`config.mk`:
```
export PLATFORM = asap7
export DESIGN_NAME = das_sum4
export DESIGN_NICKNAME = d
export VERILOG_FILES = /design/src/rtl/das_sum4.sv
export SDC_FILE = /design/constraint.sdc
export NUM_CORES = 2
export LEC_CHECK = 0
export BUFFER_PORTS_ARGS = -buffer_cell BUFx2_ASAP7_75t_R
export CAP_MARGIN = 20
export CORE_MARGIN = 1.5
export CORE_UTILIZATION = 57
export CORNER = BC
export DETAILED_ROUTE_END_ITERATION = 8
export PLACE_DENSITY = 0.76
export SETUP_SLACK_MARGIN = 30.0
export SLEW_MARGIN = 20
export SYNTH_ARGS = -nofsm -noshare
export SYNTH_HDL_FRONTEND = slang
export SYNTH_SLANG_ARGS = --single-unit
```
`constraint.sdc`:
```
# times in ps, capacitances in fF
create_clock -name clk -period 780 [get_ports clk]
set_clock_uncertainty 15 [all_clocks]
set_input_delay 39 -clock clk [delete_from_list [all_inputs] [get_ports clk]]
set_output_delay 39 -clock clk [all_outputs]
set_load 10 [all_outputs]
```
`src/rtl/das_sum4.sv`:
```
// Four-channel delay-and-sum stage: captures one sample set per step into
// per-channel 16-deep circular delay lines and emits the sum of delayed taps.
module das_sum4 #(
    parameter int DATA_W = 16,
    parameter int PTR_W  = 4,
    parameter int CNT_W  = 10
) (
    input  logic                     clk,
    input  logic                     reset,
    input  logic                     start,
    input  logic [CNT_W-1:0]         num_samples,
    input  logic [PTR_W-1:0]         delay1,
    input  logic [PTR_W-1:0]         delay2,
    input  logic [PTR_W-1:0]         delay3,
    input  logic [PTR_W-1:0]         delay4,
    input  logic [DATA_W-1:0]        val1,
    input  logic [DATA_W-1:0]        val2,
    input  logic [DATA_W-1:0]        val3,
    input  logic [DATA_W-1:0]        val4,
    output logic                     inc_count,
    output logic [DATA_W+1:0]        beam_out,
    output logic                     out_valid,
    input  logic                     out_ready,
    output logic                     busy,
    output logic                     done
);

    localparam int DEPTH = 2 ** PTR_W;
    localparam int SUM_W = DATA_W + 2;
    localparam logic [PTR_W-1:0] PTR_ONE = {{(PTR_W-1){1'b0}}, 1'b1};
    localparam logic [CNT_W-1:0] CNT_ONE = {{(CNT_W-1){1'b0}}, 1'b1};

    typedef enum logic [2:0] {
        ST_IDLE    = 3'd0,
        ST_CAPTURE = 3'd1,
        ST_OUTPUT  = 3'd2,
        ST_STEP    = 3'd3,
        ST_SETTLE  = 3'd4,
        ST_DONE    = 3'd5
    } state_t;

    state_t                 state_q;
    logic [DATA_W-1:0]      line_q [4][DEPTH];
    logic [PTR_W-1:0]       delay_q [4];
    logic [CNT_W-1:0]       num_q;
    logic [CNT_W-1:0]       idx_q;
    logic [PTR_W-1:0]       wr_ptr_q;
    logic [SUM_W-1:0]       beam_q;
    logic                   out_valid_q;
    logic                   inc_count_q;
    logic                   busy_q;
    logic                   done_q;

    logic [DATA_W-1:0]      val_s [4];
    logic [DATA_W-1:0]      tap_s [4];
    logic [PTR_W-1:0]       rd_addr_s [4];
    logic [SUM_W-1:0]       sum_d;

    assign val_s[0] = val1;
    assign val_s[1] = val2;
    assign val_s[2] = val3;
    assign val_s[3] = val4;

    // Tap selection and full-precision sum; a zero delay bypasses the line.
    always_comb begin
        for (int k = 0; k < 4; k++) begin
            rd_addr_s[k] = wr_ptr_q - delay_q[k];
            if (delay_q[k] == {PTR_W{1'b0}}) begin
                tap_s[k] = val_s[k];
            end else begin
                tap_s[k] = line_q[k][rd_addr_s[k]];
            end
        end
        sum_d = {{2{tap_s[0][DATA_W-1]}}, tap_s[0]}
              + {{2{tap_s[1][DATA_W-1]}}, tap_s[1]}
              + {{2{tap_s[2][DATA_W-1]}}, tap_s[2]}
              + {{2{tap_s[3][DATA_W-1]}}, tap_s[3]};
    end

    // Control FSM; status outputs are set on entry to the state they mark.
    always_ff @(posedge clk) begin
        if (!reset) begin
            state_q     <= ST_IDLE;
            inc_count_q <= 1'b0;
            out_valid_q <= 1'b0;
            busy_q      <= 1'b0;
            done_q      <= 1'b0;
            beam_q      <= {SUM_W{1'b0}};
            wr_ptr_q    <= {PTR_W{1'b0}};
            idx_q       <= {CNT_W{1'b0}};
        end else begin
            inc_count_q <= 1'b0;
            done_q      <= 1'b0;
            case (state_q)
                ST_IDLE: begin
                    if (start) begin
                        num_q      <= num_samples;
                        delay_q[0] <= delay1;
                        delay_q[1] <= delay2;
                        delay_q[2] <= delay3;
                        delay_q[3] <= delay4;
                        for (int k = 0; k < 4; k++) begin
                            for (int e = 0; e < DEPTH; e++) begin
                                line_q[k][e] <= {DATA_W{1'b0}};
                            end
                        end
                        wr_ptr_q <= {PTR_W{1'b0}};
                        idx_q    <= {CNT_W{1'b0}};
                        busy_q   <= 1'b1;
                        if (num_samples == {CNT_W{1'b0}}) begin
                            done_q  <= 1'b1;
                            state_q <= ST_DONE;
                        end else begin
                            state_q <= ST_CAPTURE;
                        end
                    end else begin
                        busy_q <= 1'b0;
                    end
                end
                ST_CAPTURE: begin
                    for (int k = 0; k < 4; k++) begin
                        line_q[k][wr_ptr_q] <= val_s[k];
                    end
                    beam_q      <= sum_d;
                    out_valid_q <= 1'b1;
                    state_q     <= ST_OUTPUT;
                end
                ST_OUTPUT: begin
                    if (out_ready) begin
                        out_valid_q <= 1'b0;
                        if (idx_q == num_q - CNT_ONE) begin
                            done_q  <= 1'b1;
                            state_q <= ST_DONE;
                        end else begin
                            inc_count_q <= 1'b1;
                            state_q     <= ST_STEP;
                        end
                    end else begin
                        out_valid_q <= 1'b1;
                    end
                end
                ST_STEP: begin
                    wr_ptr_q <= wr_ptr_q + PTR_ONE;
                    idx_q    <= idx_q + CNT_ONE;
                    state_q  <= ST_SETTLE;
                end
                ST_SETTLE: begin
                    state_q <= ST_CAPTURE;
                end
                ST_DONE: begin
                    busy_q  <= 1'b0;
                    state_q <= ST_IDLE;
                end
                default: begin
                    out_valid_q <= 1'b0;
                    busy_q      <= 1'b0;
                    state_q     <= ST_IDLE;
                end
            endcase
        end
    end

    assign inc_count = inc_count_q;
    assign beam_out  = beam_q;
    assign out_valid = out_valid_q;
    assign busy      = busy_q;
    assign done      = done_q;

endmodule

```
# == After elaboration in Yosys (flattened, before gate mapping) ==
# Memory sizes are Yosys's and may differ from the RTL's.
# Index checks and enable logic that the tools add are counted.
# W data, S select, Z words.
# totals
ff_bits,49
mem_bits_rw,1040
out_inout_bits,22
word_cells,2145
n_memories,2
# memory_table
memory,depth,word_bits,rd,rd_clocked_by_memory_dff,write_ports,line,source
line_q,4,256,4,0,4,43,logic [DATA_W-1:0] line_q [4][DEPTH];
delay_q,4,4,4,0,4,44,logic [PTR_W-1:0] delay_q [4];
# classes
n_addsub,10
order_cmp,6
n_eq_ne,8
muxes,1067
bitwise,1029
reduce_logical,14
# ops
op,count
$mux W1,1036
$or A1 B1 Y1,1024
$bmux W16 S4,4
$mux W256,1
$mux W16,13
$demux W16 S4,1
$ge A5 B5 Y1 const B,5
$not A4 Y5,5
$pmux W10 S2,1
$add A17 B16 Y18,1
$add A18 B18 Y18,1
$add A16 B16 Y17,1
$logic_not A4 Y1,4
$sub A4 B4 Y4,4
$pmux W3 S5,1
$mux W3,4
$add A10 B1 Y10 const B,1
$eq A10 B10 Y1,1
$logic_not A10 Y1,1
$mux W10,1
$sub A10 B1 Y10 const B,1
$pmux W4 S2,1
$reduce_or A4 Y1,2
$eq A3 B2 Y1 const B,2
other kinds (13),18

# == Logic depth before layout (Yosys ltp) ==
# An unclocked memory read counts as a cell.
# logic_depth
depth_word,10
ltp_mapped,33

# == Worst setup path after synthesis ==
# Ideal clock, no wire load.
# synth_path
path_type,register to register
from,register wr_ptr_q[0]
to,"register beam_q[16], in the netlist beam_out[16]"
arrival_time_ps,732.3
setup_slack_ps,17.5
stages_incl_launch_ff,32
n_path_buf,5
path_cell_list,DFFHQNx1 > BUFx6f > BUFx3 > BUFx2 > NAND2x1 > FAx1 > INVx1 > BUFx2 > BUFx2 > OA211x2 > AO21x1 > OA211x2 > OR3x1 > OA21x2 > FAx1 > INVx1 > FAx1 > OR3x1 > INVx1 > FAx1 > INVx1 > FAx1 > MAJx2 > AO211x2 > AO221x1 > AO21x1 > AO221x1 > MAJx2 > MAJx2 > NOR2x1 > AND3x1 > AO211x2
# synth_between
elab_chain_cells,9
word_cells_on_any_way,27
# synth_rtl
item,line,source
start: declaration,47,logic [PTR_W-1:0] wr_ptr_q;
start signal: assignment,89,wr_ptr_q <= {PTR_W{1'b0}};
start signal: assignment,107,wr_ptr_q <= {PTR_W{1'b0}};
start signal: assignment,143,wr_ptr_q <= wr_ptr_q + PTR_ONE;
$sub A4 B4 Y4,67,rd_addr_s[k] = wr_ptr_q - delay_q[k];
$not A4 Y5 (not written as such),71,tap_s[k] = line_q[k][rd_addr_s[k]];
$bmux W16 S4,71,
$mux W16 (not written as such) (2 in series),71,
$mux W16,68,if (delay_q[k] == {PTR_W{1'b0}}) begin
$add A16 B16 Y17,75,"+ {{2{tap_s[1][DATA_W-1]}}, tap_s[1]}"
$add A17 B16 Y18,76,"+ {{2{tap_s[2][DATA_W-1]}}, tap_s[2]}"
$add A18 B18 Y18 (*),77,"+ {{2{tap_s[3][DATA_W-1]}}, tap_s[3]};"
end signal: assignment,88,beam_q <= {SUM_W{1'b0}};
end signal: assignment,124,beam_q <= sum_d;
end: declaration,48,logic [SUM_W-1:0] beam_q;
# Every way passes the cells marked *; elsewhere a longest branch is shown, timed or not. The select of a mux whose other input is x is not followed.
# A chain may end at the register's enable or synchronous reset.

# == Worst setup path in the final report ==
# Same ends and word-level chain as after synthesis.

==> flow_summary.toml <==
[floorplan]
start_util_pct = 57.4
io_pins = 116
die_x_um = 40.5
die_area_mm2 = 0.00164
die-height_um = 40.5
num_rows = 138
core_mm2 = 0.00139

[placement]
dpl.cell_count = 6282
dp_hpwl_mm = 11.4
routabilityCongestion = 0.585
dp_slack_ps = 19.5
io_buffers = 115

[logic_synthesis]
ys_seq_elements = 1089
synth_cell_type_count = 42
synth_cells = 6349
yosys_warnings = 1
syn_nets = 6481
syn-mean-instance-area_um2 = 0.126
yosysSeqAreaShare_pct = 39.7
netlist_area_um2 = 800

[route]
dr.pass1.iters = 5
wl_m2_mm = 7.08
route.detailed.drc = 0
drt_iter0_drc = 1924
route.m4.wl_mm = 2.99
antenna_left = 0
dr_total_vias = 59090
wl_m3_mm = 9.57
wl_per_cell_um = 2.97
finalWirelength_mm = 20.1
viasPerCell = 8.75

[worst_setup_path]
crit_chain = "BUFx3 -> NAND2x1 -> FAx1 -> BUFx3 -> BUFx6f -> OA211x2 -> OR3x1 -> OA211x2 -> OR3x1 -> OA21x2 -> FAx1 -> INVx1 -> FAx1 -> OA211x2 -> AO221x1 -> AO21x1 -> AO221x1 -> MAJx2 -> MAJx2 -> NOR2x1 -> AND3x1 -> AO211x2"
critPathKind = "flip-flop to flip-flop"
endpoint_kind = "flip-flop"
critPathLaunchType = "flip-flop"
required_ps = 838
max_stage_delay_ps = 78
worstPathArrival_ps = 815
critPathSlowestCell = "FAx1"
cp_max_fo = 68

[layout]
nets = 6502
multi_input_area_um2 = 416
areaGrowthSynthToFinish_pct = 4.69
fillCellCount = 7041
ff_latch_area_um2 = 318
layout_common_cells = "DFFHQNx1, OA211x2, NAND2x1, AO21x1, INVx1"
drive_above_1_share_pct = 36.7
num_antenna_cells = 0
layout_commonest_cell = "DFFHQNx1"
fin_cells = 6757

[timing]
max_freq_mhz = 1320
fin_hold_ws_ps = 6.37
drv_slew = 0
min_period_over_period_pct = 97.0
worstMarginPinSlew_ps = 301
layout_setup_ws_ps = 23.1
slew_headroom_pct = 5.95
finalCriticalPeriod_ps = 757
rsz0062_at_grt = "false"
setup_tns_ps = 0
hold_viol_final = 0
setup_viol = 0

[outcome]
outcome = "complete, no violations"

[cts]
cts_buffers = 54
clkLatencyLatePin_ps = 88
cts_tree = "built"
clk_pin_slew_worst_paths_ps = 19
ctsHtreeMaxLevel = 2
cts-root-buf = "BUFx8"
clockBufferDepth = 3
numClockSinks = 1089

[power_and_ir_drop]
max-vdd-ir-drop_v = 0.0194
p_leak_uw = 0.590
p_per_area_mw_per_mm2 = 12700

[run]
maxCapViolCount = 0

[global_route]
grt-ovfl-total = 0
grt_pass1_vias = 50803
grt_pass1_wl_mm = 29.4
track_usage_pct = 14.1
grt_max_degree = 171

[worst_hold_path]
min_path_type = "input port to flip-flop"
## power by group
group / internal, uW / switching, uW / total, uW
Sequential: 2280 / 88.2 / 2370
Combinational: 3400 / 3240 / 6640
Clock: 856 / 764 / 1620
## through the flow
stage               power (uW)  utilization, %  cell area [um^2]
floorplan                 8120               -               800
global placement          8860            56.1               783
detailed placement        8890            56.2               783
CTS                      10500            59.8               834
global route             10900            60.1               837
finish                   10600            60.1               837
## cells by family (layout without fill, tap and decap cells)
kind of cell,count (synthesis),after routing,share of synthesized area [%]
fa+ha+maj,47,47,1.12
buf+inv,1118,1179,8.41
xor+xnor,60,61,1.21
compound gates,2088,2088,28.2
flops,1089,1089,39.7
simple gates,1947,1947,21.4
## flip-flops by register name, indices dropped and copies added (netlist names)
register / flops
done: 1
num_q: 10
line_q: 1024
out_valid: 1
beam_out: 18
delay_q: 16
wr_ptr_q: 4
state_q: 3
inc_count: 1
idx_q: 10
busy: 1
## cell type report
| class | count | share of cell area [%] |
|---|---|---|
| multi-input combinational | 4143 | 49.7 |
| tap | 346 | 1.20 |
| sequential | 1089 | 37.9 |
| clock inverter | 15 | 0.165 |
| timing repair buffer | 585 | 5.69 |
| inverter | 497 | 2.60 |
| clock buffer | 82 | 2.76 |
## per-layer routing
layer  vias to the layer above  part of all wire [%]  track usage [%]
M5                           8                   2.1             2.06
M2                       32513                    35             34.6
M7                           -                     0          0.00340
M3                        4618                    48             28.4
M1                       21633                     -                -
M6                           0                 0.025           0.0151
M4                         318                    15             3.80
## final timing paths
path	start	endpoint	slack (ps)	depth (start not counted)
setup reg to reg	wr_ptr_q[0]	beam_out[16]	23	22
setup / recovery	wr_ptr_q[0]	beam_out[16]	23	22
hold / removal	delay4[1]	delay_q[3][1]	6	6
hold reg to reg	line_q[0][115]	line_q[0][115]	31	2
## cell usage after synthesis
| cell type | n | area share (%) |
|---|---|---|
| XOR2x1 | 1 | 0.022 |
| NAND3x1 | 4 | 0.080 |
| AOI221x1 | 1 | 0.026 |
| NOR2x1 | 256 | 2.8 |
| AO222x2 | 1 | 0.022 |
| XOR2x2 | 20 | 0.40 |
| OA22x2 | 2 | 0.036 |
| AO22x1 | 2 | 0.033 |
| XNOR2x1 | 2 | 0.044 |
| OA31x2 | 1 | 0.027 |
| FAx1 | 38 | 0.97 |
| OA21x2 | 252 | 3.2 |
| OR4x1 | 10 | 0.13 |
| OR5x1 | 6 | 0.088 |
| AO22x2 | 1 | 0.018 |
| AO32x1 | 2 | 0.029 |
| AOI211x1 | 3 | 0.066 |
| OA211x2 | 977 | 14 |
| BUFx2 | 613 | 5.6 |
| OA222x2 | 2 | 0.044 |
| AND2x2 | 197 | 2.2 |
| DFFHQNx1 | 1089 | 40 |
| XNOR2x2 | 37 | 0.74 |
| INVx1 | 497 | 2.7 |
| OAI21x1 | 230 | 3.4 |
| AND3x1 | 248 | 2.7 |
| OA33x2 | 5 | 0.091 |
| AOI22x1 | 2 | 0.036 |
| NAND2x1 | 822 | 9.0 |
| AND5x1 | 1 | 0.015 |
| OR3x1 | 255 | 2.8 |
| AOI21x1 | 29 | 0.42 |
| AO221x1 | 2 | 0.036 |
| OR2x2 | 137 | 1.5 |
| BUFx3 | 5 | 0.055 |
| BUFx6f | 3 | 0.055 |
| AND4x1 | 10 | 0.13 |
| AO21x1 | 568 | 6.2 |
| MAJx2 | 9 | 0.15 |
| AO31x2 | 4 | 0.12 |
| AO211x2 | 4 | 0.12 |
| NOR3x1 | 1 | 0.020 |
## critical path: cells and delay by family, from the launching register on
| kind | cells | cell delay (ps) |
|---|---|---|
| simple gates | 5 | 85 |
| fa+ha+maj | 5 | 202 |
| buf+inv | 4 | 84 |
| compound gates | 8 | 255 |
| flops | 1 | 49 |
## timing repair
| action | in CTS | in global routing |
|---|---|---|
| setup buffers | 2 | 6 |
| endpoints found under the hold margin | 971 | 0 |
| resized for setup | 0 | 5 |
| setup endpoints to repair | 1 | 1 |
| hold buffers | 355 | 0 |
| pin swaps | 1 | 6 |
| gates cloned | 0 | 1 |
Power figures use the tool's default switching activity.
